<file path="config.mk">
export PLATFORM = asap7
export DESIGN_NAME = mmio_uart_tx_flat
export DESIGN_NICKNAME = d
export VERILOG_FILES = /design/src/rtl/core_pkg.sv /design/src/rtl/mmio_uart_pkg.sv /design/src/rtl/mmio_uart_tx_if.sv /design/src/rtl/mmio_uart_tx_byte_fifo.sv /design/src/rtl/mmio_uart_tx.sv /design/src/flat_wrapper.sv
export SDC_FILE = /design/constraint.sdc
export NUM_CORES = 1
export LEC_CHECK = 0
export ABC_AREA = 1
export BUFFER_PORTS_ARGS = -buffer_cell BUFx2_ASAP7_75t_R
export CAP_MARGIN = 30
export CORE_ASPECT_RATIO = 2
export CORE_MARGIN = 1
export CORE_UTILIZATION = 45
export CORNER = TC
export DETAILED_ROUTE_END_ITERATION = 10
export PLACE_DENSITY = 0.71
export SYNTH_ARGS = -nofsm -noshare
export SYNTH_HDL_FRONTEND = slang
export SYNTH_SLANG_ARGS = --single-unit
</file>
<file path="constraint.sdc">
# times in ps, capacitances in fF
create_clock -name clock -period 730 [get_ports clock]
set_input_delay 36.5 -clock clock [delete_from_list [all_inputs] [get_ports clock]]
set_output_delay 36.5 -clock clock [all_outputs]
set_load 0.5 [all_outputs]
</file>
<file path="src/rtl/core_pkg.sv">
// Core-wide types shared by the hart and its MMIO peripherals.
package core_pkg;

    localparam int XLEN = 32;

    typedef enum logic [1:0] {
        MEM_WIDTH_BYTE,
        MEM_WIDTH_HALF,
        MEM_WIDTH_WORD
    } mem_width_t;

    typedef struct packed {
        logic             enable;
        logic [XLEN-1:0]  addr;
        logic [XLEN-1:0]  value;
        mem_width_t       width;
    } mem_write_control_t;

endpackage

</file>
<file path="src/rtl/mmio_uart_pkg.sv">
// Register map, status bit positions and transmitter states for the MMIO UART.
package mmio_uart_pkg;

    typedef enum logic [1:0] {
        UART_IDLE,
        UART_START,
        UART_DATA,
        UART_STOP
    } uart_tx_state_t;

    localparam logic [31:0] UART_TXDATA_OFFSET = 32'd0;
    localparam logic [31:0] UART_STATUS_OFFSET = 32'd4;

    localparam int STATUS_BUSY_BIT  = 0;
    localparam int STATUS_FULL_BIT  = 1;
    localparam int STATUS_EMPTY_BIT = 2;
    localparam int STATUS_COUNT_LSB = 8;
    localparam int STATUS_COUNT_MSB = 15;

endpackage

</file>
<file path="src/rtl/mmio_uart_tx_if.sv">
// Hart-side MMIO store path into the UART: store request in, completion pulse and STATUS word out.
interface mmio_uart_tx_if;
    import core_pkg::*;

    mem_write_control_t memory_mapped_io_control;
    logic               memory_mapped_io_write_complete;
    logic [XLEN-1:0]    memory_mapped_io_r_data;

    modport master (
        output memory_mapped_io_control,
        input  memory_mapped_io_write_complete,
        input  memory_mapped_io_r_data
    );

    modport slave (
        input  memory_mapped_io_control,
        output memory_mapped_io_write_complete,
        output memory_mapped_io_r_data
    );

endinterface

</file>
<file path="src/rtl/mmio_uart_tx_byte_fifo.sv">
// Byte FIFO with registered occupancy count; head entry is visible combinationally on pop_data.
module byte_fifo #(
    parameter int depth = 4
) (
    input  logic                     clock,
    input  logic                     reset,
    input  logic                     push,
    input  logic [7:0]               push_data,
    input  logic                     pop,
    output logic [7:0]               pop_data,
    output logic                     full,
    output logic                     empty,
    output logic [$clog2(depth):0]   count
);

    localparam int AW = $clog2(depth);
    localparam int CW = AW + 1;

    logic [7:0]    mem [depth];
    logic [AW-1:0] wr_ptr;
    logic [AW-1:0] rd_ptr;
    logic          push_ok;
    logic          pop_ok;

    assign full     = (count == CW'(depth));
    assign empty    = (count == '0);
    assign push_ok  = push && !full;
    assign pop_ok   = pop && !empty;
    assign pop_data = mem[rd_ptr];

    // Power-of-two depth lets the pointers wrap on natural overflow.
    always_ff @(posedge clock or posedge reset) begin
        if (reset) begin
            wr_ptr <= '0;
            rd_ptr <= '0;
            count  <= '0;
        end else begin
            if (push_ok) wr_ptr <= wr_ptr + AW'(1);
            if (pop_ok)  rd_ptr <= rd_ptr + AW'(1);
            unique case ({push_ok, pop_ok})
                2'b10:   count <= count + CW'(1);
                2'b01:   count <= count - CW'(1);
                default: count <= count;
            endcase
        end
    end

    always_ff @(posedge clock) begin
        if (push_ok) mem[wr_ptr] <= push_data;
    end

endmodule

</file>
<file path="src/rtl/mmio_uart_tx.sv">
// MMIO UART transmitter: store handshake into a byte FIFO, 8N1 serialiser, registered STATUS word.
//   state      | meaning
//   UART_IDLE  | line high; pops the next byte when the FIFO holds one
//   UART_START | start bit (low) for clks_per_bit cycles
//   UART_DATA  | eight data bits, LSB first
//   UART_STOP  | stop bit (high) for clks_per_bit cycles
module mmio_uart_tx
    import core_pkg::*;
    import mmio_uart_pkg::*;
#(
    parameter logic [XLEN-1:0] base_addr    = 32'h0003_0000,
    parameter int              clks_per_bit = 434,
    parameter int              fifo_depth   = 4
) (
    input  logic           clock,
    input  logic           reset,
    mmio_uart_tx_if.slave  bus,
    output logic           uart_tx
);

    localparam int CW = $clog2(fifo_depth) + 1;
    localparam int BW = $clog2(clks_per_bit);
    localparam logic [BW-1:0] BAUD_LAST = BW'(clks_per_bit - 1);

    uart_tx_state_t  state, state_next;
    logic [BW-1:0]   baud, baud_next;
    logic [2:0]      bit_idx, bit_next;
    logic [7:0]      shift, shift_next;
    logic            tx_next;
    logic            bit_done;

    logic            accepted;
    logic            write_complete;
    logic [XLEN-1:0] r_data;
    logic [XLEN-1:0] status_next;
    logic            request;
    logic            is_txdata;
    logic            push;
    logic            accept;
    logic            pop;

    logic [7:0]      pop_data;
    logic            fifo_full;
    logic            fifo_empty;
    logic [CW-1:0]   fifo_count;
    logic            unused_ctrl_bits;

    byte_fifo #(.depth(fifo_depth)) u_fifo (
        .clock     (clock),
        .reset     (reset),
        .push      (push),
        .push_data (bus.memory_mapped_io_control.value[7:0]),
        .pop       (pop),
        .pop_data  (pop_data),
        .full      (fifo_full),
        .empty     (fifo_empty),
        .count     (fifo_count)
    );

    // accepted blocks a second push while the hart still holds enable through the complete cycle.
    assign request   = bus.memory_mapped_io_control.enable && !accepted;
    assign is_txdata = (bus.memory_mapped_io_control.addr == base_addr + UART_TXDATA_OFFSET);
    assign push      = request && is_txdata && !fifo_full;
    assign accept    = request && (!is_txdata || !fifo_full);

    assign unused_ctrl_bits = ^{bus.memory_mapped_io_control.width,
                                bus.memory_mapped_io_control.value[XLEN-1:8]};

    always_ff @(posedge clock or posedge reset) begin
        if (reset) begin
            accepted       <= 1'b0;
            write_complete <= 1'b0;
            r_data         <= '0;
        end else begin
            if (!bus.memory_mapped_io_control.enable) accepted <= 1'b0;
            else if (accept)                          accepted <= 1'b1;
            write_complete <= accept;
            r_data         <= status_next;
        end
    end

    always_comb begin
        status_next = '0;
        status_next[STATUS_BUSY_BIT]  = (state != UART_IDLE);
        status_next[STATUS_FULL_BIT]  = fifo_full;
        status_next[STATUS_EMPTY_BIT] = fifo_empty;
        status_next[STATUS_COUNT_MSB:STATUS_COUNT_LSB] = 8'(fifo_count);
    end

    assign bus.memory_mapped_io_write_complete = write_complete;
    assign bus.memory_mapped_io_r_data         = r_data;

    assign bit_done = (baud == BAUD_LAST);

    always_ff @(posedge clock or posedge reset) begin
        if (reset) begin
            state   <= UART_IDLE;
            baud    <= '0;
            bit_idx <= '0;
            shift   <= '0;
            uart_tx <= 1'b1;
        end else begin
            state   <= state_next;
            baud    <= baud_next;
            bit_idx <= bit_next;
            shift   <= shift_next;
            uart_tx <= tx_next;
        end
    end

    // tx_next is the line level for the coming cycle, so uart_tx comes straight off a flop.
    always_comb begin
        state_next = state;
        baud_next  = baud;
        bit_next   = bit_idx;
        shift_next = shift;
        tx_next    = 1'b1;
        pop        = 1'b0;
        unique case (state)
            UART_IDLE: begin
                baud_next = '0;
                bit_next  = '0;
                if (!fifo_empty) begin
                    pop        = 1'b1;
                    shift_next = pop_data;
                    state_next = UART_START;
                    tx_next    = 1'b0;
                end
            end
            UART_START: begin
                tx_next = 1'b0;
                if (bit_done) begin
                    state_next = UART_DATA;
                    baud_next  = '0;
                    bit_next   = '0;
                    tx_next    = shift[0];
                end else begin
                    baud_next = baud + BW'(1);
                end
            end
            UART_DATA: begin
                tx_next = shift[0];
                if (bit_done) begin
                    baud_next  = '0;
                    shift_next = {1'b0, shift[7:1]};
                    if (bit_idx == 3'd7) begin
                        state_next = UART_STOP;
                        tx_next    = 1'b1;
                    end else begin
                        bit_next = bit_idx + 3'd1;
                        tx_next  = shift[1];
                    end
                end else begin
                    baud_next = baud + BW'(1);
                end
            end
            UART_STOP: begin
                if (bit_done) begin
                    state_next = UART_IDLE;
                    baud_next  = '0;
                end else begin
                    baud_next = baud + BW'(1);
                end
            end
            default: begin
                state_next = UART_IDLE;
            end
        endcase
    end

endmodule
</file>
<file path="src/flat_wrapper.sv">
// flat-port wrapper written by rule: the top's interface ports become plain ports
module mmio_uart_tx_flat import core_pkg::*; import mmio_uart_pkg::*;
#(
    parameter logic [XLEN-1:0] base_addr    = 32'h0003_0000,
    parameter int              clks_per_bit = 434,
    parameter int              fifo_depth   = 4
)
  (clock, reset, uart_tx, bus_memory_mapped_io_control, bus_memory_mapped_io_write_complete, bus_memory_mapped_io_r_data);
  mmio_uart_tx_if bus_i ();
  input  logic clock;
  input  logic reset;
  output logic uart_tx;
  input wire logic [$bits(bus_i.memory_mapped_io_control)-1:0] bus_memory_mapped_io_control;
  output wire logic [$bits(bus_i.memory_mapped_io_write_complete)-1:0] bus_memory_mapped_io_write_complete;
  output wire logic [$bits(bus_i.memory_mapped_io_r_data)-1:0] bus_memory_mapped_io_r_data;
  assign bus_i.memory_mapped_io_control = bus_memory_mapped_io_control;
  assign bus_memory_mapped_io_write_complete = bus_i.memory_mapped_io_write_complete;
  assign bus_memory_mapped_io_r_data = bus_i.memory_mapped_io_r_data;
  mmio_uart_tx #(.base_addr(base_addr), .clks_per_bit(clks_per_bit), .fifo_depth(fifo_depth)) u_core (.clock(clock), .reset(reset), .bus(bus_i), .uart_tx(uart_tx));
endmodule
</file>
=== Yosys cells after proc, flatten, opt, wreduce, memory -nomap -nowiden ===
Memory sizes are Yosys's and may differ from the RTL's.
Index checks and enable logic that the tools add are counted.

* Flip-flop bits (word level): 38
* RAM bits: 32
* Input port bits: 69
* Output and inout bits: 34
* Memories: 1

{| class="wikitable"
|+ Memories
! name !! words !! bits a word !! rd ports !! clocked after memory_dff !! write ports !! RTL line !! source
|-
| u_core.u_fifo.mem || 4 || 8 || 1 || 0 || 1 || mmio_uart_tx_byte_fifo.sv:19 || <nowiki>logic [7:0] mem [depth];</nowiki>
|}

* $add $sub $neg: 6
* Equal/unequal tests: 16
* Mux-type cells: 27
* Reductions and logical operators: 21

{| class="wikitable"
|+ Operator list
! operator !! number
|-
| $eq 32x18->1 const B || 1
|-
| $pmux 9 s2 || 1
|-
| $mux 8 || 2
|-
| $pmux 8 s2 || 1
|-
| $mux 1 || 10
|-
| $mux 2 || 5
|-
| $ne 2x1->1 const B || 5
|-
| $add 9x1->9 const B || 1
|-
| $eq 9x9->1 const B || 1
|-
| $mux 3 || 3
|-
| $mux 9 || 1
|-
| $pmux 3 s3 || 1
|-
| $pmux 2 s4 || 1
|-
| $add 3x1->3 const B || 2
|-
| $eq 2x2->1 const B || 3
|-
| $eq 3x3->1 const B || 2
|-
| $logic_and 1x1->1 || 6
|-
| $pmux 3 s2 || 1
|-
| $reduce_bool 2->1 || 3
|-
| $reduce_and 5->1 || 1
|-
| $add 2x1->2 const B || 2
|-
| $eq 2x1->1 const B || 2
|-
| $logic_not 1->1 || 4
|-
| $ne 2x2->1 const B || 2
|-
| other kinds (9) || 9
|}

=== Longest topological paths before layout ===
Gate-level depths: netlist of the first run.

* Depth after elaboration: 7
* Depth in mapped cells: 11

=== Modules after synthesis ===
A second synthesis of the first run with hierarchy kept.

* Cells, all modules: 453
* Area total of the unflattened synthesis: 58.699 sq um

{| class="wikitable"
|+ By module, submodules not included
! module !! instances !! cells an instance !! area an instance (sq um) !! sequential area each (sq um)
|-
| mmio_uart_tx || 1 || 236 || 29.933 || 11.751
|-
| byte_fifo || 1 || 217 || 28.766 || 11.985
|}

=== Worst setup path before layout of the first run ===
No wires, ideal clock.

* Kind: flip-flop to flip-flop
* Start point: register u_core.state[1]
* End point: register u_core.u_fifo.count[0]
* Library setup time: 18.9 ps
* Data arrival time: 257.6 ps
* Data required time: 711.1 ps
* Slack: 453.5 ps
* Cell stages (with the launch flop): 8
* Buffers on the path: 0
* Cells stage by stage: DFFASRHQNx1 > AND2x2 > INVx3 > NOR2x1 > INVx2 > NAND3x1 > NAND2x1 > XOR2x2

* Cells in the longest elaborated chain, start to end: 5
* Elaborated cells between the ends (all ways): 7

{| class="wikitable"
|+ RTL lines
! element !! RTL line !! source
|-
| from (decl) || mmio_uart_tx.sv:25 || <nowiki>uart_tx_state_t state, state_next;</nowiki>
|-
| from (signal assigned) || mmio_uart_tx.sv:103 || <nowiki>state <= state_next;</nowiki>
|-
| $logic_not 2->1 * || mmio_uart_tx.sv:119 || <nowiki>unique case (state)</nowiki>
|-
| $mux 1 * || mmio_uart_tx.sv:119 ||
|-
| $logic_and 1x1->1 * || mmio_uart_tx_byte_fifo.sv:28 || <nowiki>assign pop_ok = pop && !empty;</nowiki>
|-
| $eq 2x1->1 or $eq 2x2->1 (tied branches) || mmio_uart_tx_byte_fifo.sv:40 || <nowiki>unique case ({push_ok, pop_ok})</nowiki>
|-
| $pmux 3 s2 or $reduce_bool 2->1 (tied branches) || - ||
|-
| to (signal assigned) || mmio_uart_tx_byte_fifo.sv:41 || <nowiki>2'b10: count <= count + CW'(1);</nowiki>
|-
| to (signal assigned) || mmio_uart_tx_byte_fifo.sv:42 || <nowiki>2'b01: count <= count - CW'(1);</nowiki>
|-
| to (signal assigned) || mmio_uart_tx_byte_fifo.sv:43 || <nowiki>default: count <= count;</nowiki>
|-
| to (decl) || mmio_uart_tx_byte_fifo.sv:13 || <nowiki>output logic [$clog2(depth):0] count</nowiki>
|}

Mark *: on every way between the ends. The rest lies on a longest branch, timed or not.
A chain may end at the register's enable or synchronous reset.

=== Worst setup path in the final report of the first run ===
* Start point: register u_core.u_fifo.rd_ptr[0]
* End point: register u_core.shift[6]

* Cells in the longest elaborated chain, start to end: 3

{| class="wikitable"
|+ RTL lines
! element !! RTL line !! source
|-
| from (decl) || mmio_uart_tx_byte_fifo.sv:21 || <nowiki>logic [AW-1:0] rd_ptr;</nowiki>
|-
| from (signal assigned) || mmio_uart_tx_byte_fifo.sv:39 || <nowiki>if (pop_ok) rd_ptr <= rd_ptr + AW'(1);</nowiki>
|-
| $mem_v2 4x8 || - ||
|-
| $mux 8 || mmio_uart_tx.sv:123 || <nowiki>if (!fifo_empty) begin</nowiki>
|-
| $pmux 8 s2 || mmio_uart_tx.sv:119 ||
|-
| to (signal assigned) || mmio_uart_tx.sv:106 || <nowiki>shift <= shift_next;</nowiki>
|-
| to (decl) || mmio_uart_tx.sv:28 || <nowiki>logic [7:0] shift, shift_next;</nowiki>
|}

Every way passes these cells. The select of a mux whose other input is x is not followed.

==> results of run 1 <==
[what timing repair did]
action                                 CTS  global route
gates resized for setup                  0             0
hold buffers                             7             2
endpoints found under the hold margin   25             8
[power by group through the flow]
stage | Sequential [uW] | Combinational [uW] | Clock, uW
floorplan | 98.7 | 7.75 | 0
global placement | 98.6 | 11.0 | 0
detailed placement | 98.6 | 11.2 | 0
CTS | 95.2 | 11.8 | 77.5
global route | 95.1 | 12.9 | 81.4
finish | 95.1 | 12.0 | 76.5
[final timing paths]
path	to	depth (start not counted)	start	slack, ps
max reg2reg	u_core.shift[6]	7	u_core.u_fifo.rd_ptr[0]	383
min reg2reg	u_core.bit_idx[2]	1	u_core.bit_idx[2]	59
min in group clock	u_core.accepted	3	bus_memory_mapped_io_control[66]	13
max in group asynchronous	u_core.uart_tx	3	reset	648
max	u_core.shift[6]	7	u_core.u_fifo.rd_ptr[0]	383
min	u_core.u_fifo.wr_ptr[0]	3	reset	7
[area by class of cell]
cell class,instances,area [sq um]
fill,707,55.30
multi-input combinational,264,25.33
sequential,70,23.74
timing repair buffer,60,4.389
tap,114,3.324
tie,64,2.799
inverter,50,2.274
clock buffer,13,1.473
clock inverter,3,0.2187
[Yosys cell counts]
master | number | area share, %
OAI21x1_ASAP7_75t_R | 15 | 3.2
BUFx6f_ASAP7_75t_R | 4 | 1.1
NOR3x1_ASAP7_75t_R | 2 | 0.59
AOI21x1_ASAP7_75t_R | 9 | 1.9
AND5x1_ASAP7_75t_R | 1 | 0.22
AND2x2_ASAP7_75t_R | 8 | 1.3
OR3x1_ASAP7_75t_R | 1 | 0.16
XOR2x2_ASAP7_75t_R | 8 | 2.4
NAND2x1_ASAP7_75t_R | 49 | 7.9
INVx2_ASAP7_75t_R | 4 | 0.43
DFFASRHQNx1_ASAP7_75t_R | 38 | 27
AO21x2_ASAP7_75t_R | 8 | 1.5
INVx1_ASAP7_75t_R | 45 | 3.6
TIEHIx1_ASAP7_75t_R | 1 | 0.081
AND3x1_ASAP7_75t_R | 9 | 1.5
OR4x1_ASAP7_75t_R | 3 | 0.56
NAND2x2_ASAP7_75t_R | 3 | 0.81
NAND3x1_ASAP7_75t_R | 1 | 0.30
INVx3_ASAP7_75t_R | 1 | 0.13
NOR2x2_ASAP7_75t_R | 5 | 1.3
NOR2x1_ASAP7_75t_R | 66 | 11
OA21x2_ASAP7_75t_R | 5 | 0.94
DFFHQNx1_ASAP7_75t_R | 32 | 17
BUFx2_ASAP7_75t_R | 30 | 4.0
AO21x1_ASAP7_75t_R | 71 | 11
TIELOx1_ASAP7_75t_R | 1 | 0.081
[layout by cell type (no fill, tap or decap)]
master                   count
BUFx4_ASAP7_75t_R           10
DFFASRHQNx1_ASAP7_75t_R     38
BUFx10_ASAP7_75t_R           1
BUFx8_ASAP7_75t_R            1
OA21x2_ASAP7_75t_R           5
OR3x1_ASAP7_75t_R            1
INVx2_ASAP7_75t_R            4
NOR3x1_ASAP7_75t_R           2
DFFHQNx1_ASAP7_75t_R        32
INVx3_ASAP7_75t_R            4
NAND3x1_ASAP7_75t_R          1
OAI21x1_ASAP7_75t_R         15
AO21x1_ASAP7_75t_R          71
NOR2x2_ASAP7_75t_R           5
NOR2x1_ASAP7_75t_R          66
AND5x1_ASAP7_75t_R           1
NAND2x2_ASAP7_75t_R          3
INVx1_ASAP7_75t_R           45
OR4x1_ASAP7_75t_R            3
NAND2x1_ASAP7_75t_R         49
AO21x2_ASAP7_75t_R           8
BUFx2_ASAP7_75t_R           60
TIEHIx1_ASAP7_75t_R         38
BUFx3_ASAP7_75t_R            1
AND3x1_ASAP7_75t_R           9
XOR2x2_ASAP7_75t_R           8
TIELOx1_ASAP7_75t_R         26
AOI21x1_ASAP7_75t_R          9
AND2x2_ASAP7_75t_R           8
[critical path, cell delays in order, from the launching register on]
cell	delay, ps
DFFASRHQNx1_ASAP7_75t_R	111
INVx1_ASAP7_75t_R	86
AO21x1_ASAP7_75t_R	42
AO21x1_ASAP7_75t_R	23
AO21x1_ASAP7_75t_R	25
OAI21x1_ASAP7_75t_R	10
NAND2x1_ASAP7_75t_R	14
NAND2x1_ASAP7_75t_R	14
[layer usage]
metal | up-vias | share of wire [%]
M2 | 1840 | 32
M6 | 0 | 0
M1 | 1441 | -
M4 | 66 | 4.9
M3 | 153 | 56
M7 | - | 0
M5 | 0 | 7.1
[registers in the layout, summed over array words and instances, names as in the netlist, 2 cells and up]
name,flops
u_core.u_fifo.wr_ptr,2
u_core.u_fifo.count,3
u_core.state,2
u_core.shift,8
u_core.bus.memory_mapped_io_r_data,6
u_core.u_fifo.rd_ptr,2
u_core.baud,9
u_core.bit_idx,3
u_core.u_fifo.mem,32
[logic make-up after synthesis]
group,Yosys count,share of synthesized area (%)
compound gates,108,19.07
xor+xnor,8,2.368
buf+inv,84,9.309
flops,70,43.80
other cells,2,0.1614
simple gates,148,25.29
[through the flow]
stage               worst slack (ps)  instance area, sq um  utilization [%]  std cells  hold WS (ps)
floorplan                      453.5                 56.91                -        482         44.40
detailed placement             379.2                 61.19            51.49        613         60.21
finish                         382.6                 63.54            53.47        638         7.263
global placement               383.1                 61.19            51.49        613         58.15
global route                   363.8                 63.54            53.47        638         9.735
CTS                            378.8                 63.39            53.34        636        0.2634
==> run summary, run 1 <==
For this run, design rule violations remaining after detail routing come to 0. The vertical die dimension came out at 17.52 um. The average via count per standard cell came out at 5.486.

The via count is 3,500. For this run, the number of Yosys warnings is 1. The critical path capture point type is a flip-flop.

The final count of hold timing violations came out at 0. The area of the die is 171.0 sq um. The M2 track demand over resource is 11.33%. After detailed routing, the wire length on M2 is 283 um. The critical path is of the reg -> reg type.

The number of H-tree levels came out at 3. The mean instance size in the synthesized netlist came out at 0.1290 sq um. The internal power came out at 137.6 uW. The clock transition at the register clock pins on the worst setup and hold paths after CTS is 23 ps. Clock tree synthesis selected as its root buffer the cell BUFx4_ASAP7_75t_R.

For the final routed database, the setup TNS stands at 0 ps. The clock share of power came out at 41.6%. The final routed wirelength across all metal layers came out at 889 um. In this run the post-CTS setup repair buffer count came out at 0.

In the global route stage, M4 resource usage came out at 1.519%. The total number of placement rows came out at 57. Entering global routing, the biggest net connects 39 pins. The switching share of total power is 25.05%. The initial utilization of the core area, before any placement, comes to 45.60%. The net switching power came out at 46.01 uW. The share of total power dissipated in combinational logic is 6.5%. The via count of the first global-routing pass came to 3,618. The global-route total usage across every layer came out at 6.691%.

The number of clock sinks came out at 70. Sequential cells burn 51.8% of the power. The clock latency reported for the late side of the worst-skew pair is 62 ps. In this run the cell area of the synthesized design comes to 54.19 sq um. The synthesized design contains 70 register bits. The final layout contains 588 nets. At the pin with the least slew margin, the transition time is 136.8 ps.

In this run the standard cell core region covers 118.8 sq um. From synthesis to final layout, the design area changed by 17.24%. The chip width is 9.759 um. The required time reported for the critical path endpoint came out at 773 ps.

The run finished with clean final reports. The first-pass GRT wire length is 1494 um. The count of cell types in the netlist came out at 26. The register area share after synthesis came out at 43.80%. The clock tree from TritonCTS is built. The number of optimization iterations in the first detailed-route pass came out at 2. The kind of start point of the critical path is a flip-flop.

M3 is the most crowded layer. The number of standard cells after synthesis came out at 420. The routed length on M4 came out at 44 um. The worst path arrival time is 390 ps. The fraction of the cycle the final worst path needs is 47.59%. The M3 usage is 15.96%. The number of antenna cells inserted came out at 0. Setup repair after global routing left no endpoint under its margin. The number of endpoints failing setup at the final stage came out at 0. The biggest fanout along the worst timing path is 17.

The upper clock frequency limit is 2.878 GHz. The clock period could shrink to 347.4 ps. In this run, CTS created clock tree buffers numbering 9. Dividing the detail-routed wire length by the instance count gives 1.393 um. The power density over the cells is 2890 nW/um^2. Once detail routing completed, the nets flagged for antenna violations numbered 0. The count of maximum capacitance violations came out at 0. For this run the aggregate overflow at the end of global routing stands at 0.

The tightest min-delay check is of the in -> async type. The count of buffers added on input and output ports is 50. For this block, the initial DRC count from the detailed router was 53. The design draws 183.7 uW. The share of cells above drive strength 1 is 22.52%. Headroom to the max-slew limit came out at 57.26%. The number of slew-limit violations in the final report is 0. The maximum count of clock buffers along a single path is 2. IR analysis of the VDD net gives a maximum drop of 0.8514 mV. The worst clock skew on the final layout came out at 4.182 ps. The wire-length estimate of the detail-placed layout is 695.3 um. 103 I/O pins were placed. Summed over all cells, the static leakage comes to 0.05190 uW. The congestion estimate from routability-driven global placement came to 0.5392.

The M3 wire length is 498 um.
Power figures use the tool's default switching activity.
==> run 2, diff against run 1 <==
--- a/config.mk
+++ b/config.mk
@@ -13,7 +13,7 @@
 export CORE_UTILIZATION = 45
 export CORNER = TC
 export DETAILED_ROUTE_END_ITERATION = 10
-export PLACE_DENSITY = 0.71
+export PLACE_DENSITY = 0.74
 export SYNTH_ARGS = -nofsm -noshare
 export SYNTH_HDL_FRONTEND = slang
 export SYNTH_SLANG_ARGS = --single-unit
==> constraint.sdc (replaced) <==
# times in ps, capacitances in fF
create_clock -name clock -period 280 [get_ports clock]
set_input_delay 14 -clock clock [delete_from_list [all_inputs] [get_ports clock]]
set_output_delay 14 -clock clock [all_outputs]
set_load 0.5 [all_outputs]
==> run summary, run 2 (synthesis gave the netlist of run 1 again) <==
The maximum number of pins on one net before global-route repair is 19 (-51%). The share of cells above drive strength 1 is 26.90% (+4.4 points). The clock latency reported for the late side of the worst-skew pair came out at 63 ps (about the same). The chip width was 9.759 um (unchanged). The number of buffers added by the clock tree synthesis step came out at 9 (unchanged). The library cell appearing most often on the critical path is NAND2x1_ASAP7_75t_R. The fraction of the cycle the final worst path needs came out at 96.41% (+49 points). The initial core utilization is 45.60% (unchanged).

The via count of the first global-routing pass is 3,715 (+2.7%). The post-place instance area was 62.48 sq um (+2.1%). By startpoint and endpoint, the worst setup path is classified as reg -> reg.

The I/O pin count is 103 (unchanged). The worst clock skew on the final layout was 3.756 ps (-0.4256 ps). The worst hold path belongs to the class in -> async. The clock share of power is 42.3% (+0.7 points). The largest registers in the layout are u_core.u_fifo.mem (32), u_core.baud (9), u_core.shift (8). The startpoint identified for the worst register-to-register timing path is u_core.u_fifo.count[0].

The count of maximum capacitance violations came out at 0 (unchanged). The total DRC errors in the routed layout came out at 0 (unchanged). The final count of hold timing violations is 0 (unchanged). The number of nets with antenna violations after routing came out at 0 (unchanged). The upper clock frequency limit is 3.705 GHz (+29%).

The number of antenna cells inserted came out at 0 (unchanged). The peak ir drop on the vdd network is 2.240 mV (+160%). In this run the worst setup path begins at u_core.u_fifo.count[0]. The top cell types in the final layout, fill and taps aside, are AO21x1_ASAP7_75t_R (71), BUFx2_ASAP7_75t_R (71), NOR2x1_ASAP7_75t_R (66). The total non-filler cell area in the finished layout is 66.47 sq um (+4.6%). The area of the die came out at 171.0 sq um (unchanged). The switching share of total power came out at 24.80% (-0.25 points). The post-route M2 wirelength was 303 um (+7.1%). The top layer used by detailed routing is M5. In this run the critical register-to-register path is captured at u_core.u_fifo.mem[0][2].

The total number of placement rows was 57 (unchanged). More flip-flops sit in one register than any other, and that register is u_core.u_fifo.mem. The cell total after placement is 627 (+2.3%). The power density over the cells came out at 7403 nW/um^2 (+160%). The slew at the pin closest to its max-slew limit came out at 169.5 ps (+32.71 ps). The leakage power figure came out at 0.05745 uW (+11%). The number of non-filler instances in the completed layout is 668 (+4.7%). The vertical die dimension is 17.52 um (unchanged). The weighted congestion at the end of routability-driven global placement was 0.5756 (+6.8%). The final routed wirelength across all metal layers came out at 960 um (+8.0%). The relative slew slack came out at 47.04% (-10 points). The number of input and output port buffers inserted is 50 (unchanged).

The final hold slack came out at 4.720 ps (-2.544 ps). The final-stage net count is 618 (+5.1%). The number of clock sinks came out at 70 (unchanged).

The worst path arrival time is 321 ps (-70 ps). The biggest fanout along the worst timing path came out at 16 (-1). The proportion of power drawn by combinational gates is 7.3% (+0.8 points). The largest individual stage delay along the critical path comes from the cell DFFASRHQNx1_ASAP7_75t_R. The number of optimization iterations in the first detailed-route pass is 4 (+2). The worst stage delay on the critical path came out at 67 ps (-44 ps). The required time reported for the critical path endpoint came out at 331 ps (-442 ps). The M3 wire length was 541 um (+8.6%).

Grouping stages by cell kind, the critical path spends the most delay in simple AND/OR/NAND/NOR gates. The clock root buffer master is BUFx4_ASAP7_75t_R. Walking the worst path, the cells encountered are AND2x2 > NAND2x1 > NAND2x1 > INVx2 > NAND2x2 > NOR2x2 > BUFx6f > NOR2x1 > AO21x1. The via count is 3,648 (+4.2%). The average detailed-routed wire length per instance came out at 1.437 um (+3.1%). The routed length on M4 is 40 um (-9.1%). The overall overflow remaining after global route is 0 (unchanged). The clock period minus worst slack came out at 269.9 ps (-77.50 ps). The area growth from synthesis to final layout came out at 22.65%. The average via count per standard cell came out at 5.461 (-0.45%).

The global-route total usage across every layer came out at 6.999% (+0.31 points). The number of buffer and inverter stages on the critical path came out at 2 (+1). The critical path capture point type is a flip-flop.

The detailed placement HPWL is 745.4 um (+7.2%). The number of H-tree levels came out at 3 (unchanged). The count of cells along the worst register-to-register path came out at 9 (+2). The worst setup path is launched from a flip-flop.

The clock transition at the register clock pins on the worst setup and hold paths after CTS came out at 22 ps (about the same). The flow ran to the end, and the final reports show no timing, DRC or antenna violations. The number of endpoints failing setup at the final stage is 0 (unchanged). The internal power is 369.9 uW (+170%).

The sequential group share of total power came to 50.4% (-1.4 points). The maximum count of clock buffers along a single path came out at 2 (unchanged). The first-pass GRT wire length came out at 1548 um (+3.6%). The flip-flop count of the largest register, all copies and words added came out at 32 (unchanged). The register-to-register path setup slack came out at 10 ps (-373 ps). The number of slew-limit violations in the final report is 0 (unchanged). The core outline area was 118.8 sq um (unchanged).

The initial detailed-routing violation count is 30 (-43%). The clock tree from TritonCTS is built. The net switching power came out at 122.1 uW (+170%).
run 2: cell count changes in the layout (fill, tap and decap cells not counted), sizes merged:
cell and delta:
NOR2 +1, INV -1, BUF +30
run 2: final cells by class:
cell class              count  area, sq um
tie cells                  64        2.799
flip-flops and latches     70        23.74
well taps                 114        3.324
clock buffers              14        1.618
repair buffers             89        7.071
fillers                   659        52.37
inverters                  50        2.289
clock inverters             2       0.1604
multi-input cells         265        25.47
run 2: timing repair:
item	4_1_cts	5_1_grt
hold endpoints to repair	48	0
resized for setup	0	2
setup endpoints to repair	0	41
hold buffers	19	0
setup buffers	0	5
run 2: how the worst max path moves through the flow:
stage | slack [ps] | end | cells past startpoint
3_5_place_dp | 0.9 | u_core.shift[6] | 6
6_report | 10 | u_core.u_fifo.mem[0][2] | 9
5_1_grt | -0.9 | u_core.u_fifo.mem[0][2] | 9
2_1_floorplan | 4 | u_core.u_fifo.count[0] | 7
4_1_cts | 4 | u_core.shift[6] | 6
3_3_place_gp | 6 | u_core.u_fifo.mem[3][0] | 8
run 2: per-layer routing:
metal | GRT usage, % | vias to the layer above
M2 | 12.26 | 1929
M6 | 0 | 0
M1 | - | 1502
M3 | 16.14 | 145
M7 | 0 | -
M5 | 3.997 | 0
M4 | 1.542 | 72
run 2: power groups by stage:
stage               clock [uW]  sequential (uW)  combinational, uW
floorplan                    0              257               20.2
global placement             0              257               30.6
detailed placement           0              257               31.1
CTS                        210              248               35.5
global route               219              248               38.3
finish                     208              248               36.0
run 2: metrics by stage:
stage                     power [uW]  setup WS (ps)  utilization, %  setup TNS (ps)
after floorplan                277.3          3.523               -               0
after global placement         287.7          6.212           52.57               0
after detailed placement       288.3         0.9111           52.57               0
after CTS                      493.7          3.769           55.23               0
after global routing           505.1        -0.8563           55.93          -1.188
final                          492.0          10.06           55.93               0
run 2: worst register-to-register path, stage delays in order (launching register included):
cell and delay [ps]:
DFFASRHQNx1_ASAP7_75t_R 67, AND2x2_ASAP7_75t_R 27, NAND2x1_ASAP7_75t_R 12, NAND2x1_ASAP7_75t_R 17, INVx2_ASAP7_75t_R 13, NAND2x2_ASAP7_75t_R 34, NOR2x2_ASAP7_75t_R 22, BUFx6f_ASAP7_75t_R 27
NOR2x1_ASAP7_75t_R 21, AO21x1_ASAP7_75t_R 18
==> run 3, diff against run 2 <==
--- a/config.mk
+++ b/config.mk
@@ -9,11 +9,12 @@
 export BUFFER_PORTS_ARGS = -buffer_cell BUFx2_ASAP7_75t_R
 export CAP_MARGIN = 30
 export CORE_ASPECT_RATIO = 2
-export CORE_MARGIN = 1
+export CORE_MARGIN = 2
 export CORE_UTILIZATION = 45
 export CORNER = TC
 export DETAILED_ROUTE_END_ITERATION = 10
 export PLACE_DENSITY = 0.74
+export RECOVER_POWER = 100
 export SYNTH_ARGS = -nofsm -noshare
 export SYNTH_HDL_FRONTEND = slang
 export SYNTH_SLANG_ARGS = --single-unit
==> run summary, run 3 (synthesis gave the netlist of run 1 again) <==
The total number of placement rows is 56 (-1.8%). The initial detailed-routing violation count came out at 74 (+150%). The vertical die dimension was 19.52 um (+11%).

The clock transition at the register clock pins on the worst setup and hold paths after CTS is 24 ps (+2 ps). TritonCTS built the clock tree. The number of antenna cells inserted came out at 0 (unchanged). The run finished with clean final reports. The routed length on M4 came out at 75 um (+88%). The number of H-tree levels is 3 (unchanged).

In the final layout, the registers with the most flip-flops are u_core.u_fifo.mem (32), u_core.baud (9), u_core.shift (8). From synthesis to final layout, the design area changed by 23.27%. The number of clock sinks is 70 (unchanged). The I/O pin count came to 103 (unchanged). The slew at the pin closest to its max-slew limit was 126.3 ps (-43.12 ps). The overall overflow remaining after global route was 0 (unchanged).

The average via count per standard cell came out at 5.606 (+2.7%). The number of optimization iterations in the first detailed-route pass is 2 (-2). Setup repair after global routing left no endpoint under its margin. The slowest stage of the critical path is the DFFASRHQNx1_ASAP7_75t_R cell.

The global-route total usage across every layer came to 5.657% (-1.3 points). The final routed wirelength across all metal layers came out at 1067 um (+11%). The worst path arrival time came out at 315 ps (-5 ps). The number of buffers added by the clock tree synthesis step is 9 (unchanged). The detailed placement HPWL came out at 844.7 um (+13%). The maximum number of pins on one net before global-route repair is 18 (-1). The power density over the cells came to 7190 nW/um^2 (-2.9%). The category of cells accounting for the largest share of critical-path delay is simple AND/OR/NAND/NOR gates. The final count of hold timing violations is 0 (unchanged). The final hold slack is 7.084 ps (+2.364 ps). The clock latency reported for the late side of the worst-skew pair was 63 ps (about the same).

The flip-flop count of the largest register, all copies and words added is 32 (unchanged). The peak ir drop on the vdd network came to 2.974 mV (+33%). The kind of path behind the tightest hold check is in -> reg.

The number of input and output port buffers inserted was 50 (unchanged). The initial core utilization is 46.74% (+1.1 points). The cell total after placement is 627 (unchanged).

The share of cells above drive strength 1 is 27.63% (+0.73 points). The post-route M2 wirelength is 306 um (+0.99%). The total non-filler cell area in the finished layout came out at 66.81 sq um (+0.50%). STA classifies the critical path endpoint as a flip-flop. The final cell utilization of the core came out at 57.62% (+1.7 points). The fraction of the cycle the final worst path needs is 96.01% (-0.40 points). The number of buffer and inverter stages on the critical path was 3 (+1).

The relative slew slack is 60.52% (+13 points). The average detailed-routed wire length per instance is 1.585 um (+10%). The number of non-filler instances in the completed layout was 673 (+0.75%).

The via count is 3,773 (+3.4%). The total DRC errors in the routed layout is 0 (unchanged). STA classifies the critical path startpoint as a flip-flop. The M3 wire length came out at 593 um (+9.6%). The upper clock frequency limit was 3.720 GHz (+0.42%). The leakage power figure is 0.05835 uW (+1.6%). The number of endpoints failing setup at the final stage came out at 0 (unchanged). The core outline area is 115.9 sq um (-2.4%).

The critical path goes through AND2x2 > INVx3 > NOR2x2 > INVx1 > BUFx6f > NAND3x1 > NAND2x1 > XOR2x2. The required time reported for the critical path endpoint is 326 ps (-4 ps). The clock period minus worst slack is 268.8 ps (-1.118 ps). Counting flops per register, the top entry is u_core.u_fifo.mem.

The worst stage delay on the critical path came out at 66 ps (about the same). The maximum count of clock buffers along a single path is 2 (unchanged). The chip width came out at 11.76 um (+20%). CTS placed an instance of BUFx4_ASAP7_75t_R at the clock tree root. The number of slew-limit violations in the final report is 0 (unchanged). The number of nets with antenna violations after routing is 0 (unchanged).

The area of the die came out at 229.5 sq um (+34%). The setup path with the least slack is of type reg -> reg. The count of maximum capacitance violations came out at 0 (unchanged).

In the layout the commonest cells are BUFx2_ASAP7_75t_R (79), AO21x1_ASAP7_75t_R (71), NOR2x1_ASAP7_75t_R (66). The first-pass GRT wire length was 1699 um (+9.8%). The post-layout total power was 480.4 uW (-2.4%). The most common library cell in the layout ignoring fill and taps is BUFx2_ASAP7_75t_R. The biggest fanout along the worst timing path is 7 (-9). The via count of the first global-routing pass is 3,763 (+1.3%). The weighted congestion at the end of routability-driven global placement is 0.5609 (-2.6%). The worst clock skew on the final layout is 4.177 ps (+0.4209 ps).

The fill cell instance count of the final layout is 670 (+1.7%). The post-place instance area is 62.53 sq um (about the same). The final-stage net count is 625 (+1.1%).
-- run 3: cell types whose count changed in the layout (fill, tap and decap cells not counted) --
cell / change
BUFx2_ASAP7_75t_R: +8
BUFx3_ASAP7_75t_R: -2
BUFx6f_ASAP7_75t_R: +1
BUFx8_ASAP7_75t_R: -2
INVx1_ASAP7_75t_R: +1
INVx2_ASAP7_75t_R: -1
INVx5_ASAP7_75t_R: +2
-- run 3: path summary, 6_finish.rpt --
path / from / end / slack (ps) / cells past startpoint
worst max-delay path: u_core.state[0] / u_core.u_fifo.count[0] / 11 / 8
worst min-delay path: bus_memory_mapped_io_control[66] / u_core.accepted / 7 / 4
worst max register to register: u_core.state[0] / u_core.u_fifo.count[0] / 11 / 8
worst min register to register: u_core.bit_idx[2] / u_core.bit_idx[2] / 57 / 1
max in group asynchronous: reset / u_core.baud[3] / 174 / 5
min in group asynchronous: reset / u_core.shift[0] / 11 / 4
-- run 3: through the flow --
stage,setup TNS [ps],setup slack [ps]
after floorplan,0,3.523
after global placement,0,4.871
after detailed placement,-1.541,-1.541
after CTS,0,0.8347
after global routing,0,0.6685
final,0,11.18
-- run 3: area by class of cell --
type	count	area, sq um	share of cell area [%]
Clock buffer	12	1.268	1.899
Clock inverter	4	0.3645	0.5456
Inverter	50	2.274	3.405
Multi-Input combinational cell	265	25.47	38.13
Sequential cell	70	23.74	35.53
Tap cell	112	3.266	4.889
Tie cell	64	2.799	4.190
Timing Repair Buffer	96	7.625	11.41
-- run 3: tightest hold or removal path, cell delays in order --
cell and delay [ps]:
BUFx2_ASAP7_75t_R 15, BUFx2_ASAP7_75t_R 17, BUFx2_ASAP7_75t_R 19, AO21x1_ASAP7_75t_R 21
-- run 3: per-layer routing --
metal,GRT usage [%],vias up,part of all wire [%]
M1,-,1516,-
M2,9.357,1995,29
M3,12.94,196,56
M4,1.875,66,7.0
M5,3.175,0,8.6
M6,0,0,0
M7,0,-,0
-- run 3: timing repair --
item | CTS | global route
endpoints found under the hold margin | 45 | 0
gates resized for setup | 0 | 2
hold buffers | 20 | 0
setup endpoints to repair | 0 | 39
setup buffers | 0 | 9
-- run 3: where the power goes --
part / internal (uW) / switching, uW
combinational: 15.8 / 20.0
sequential: 247 / 0.634
clock: 87.1 / 109
total: 350 / 130
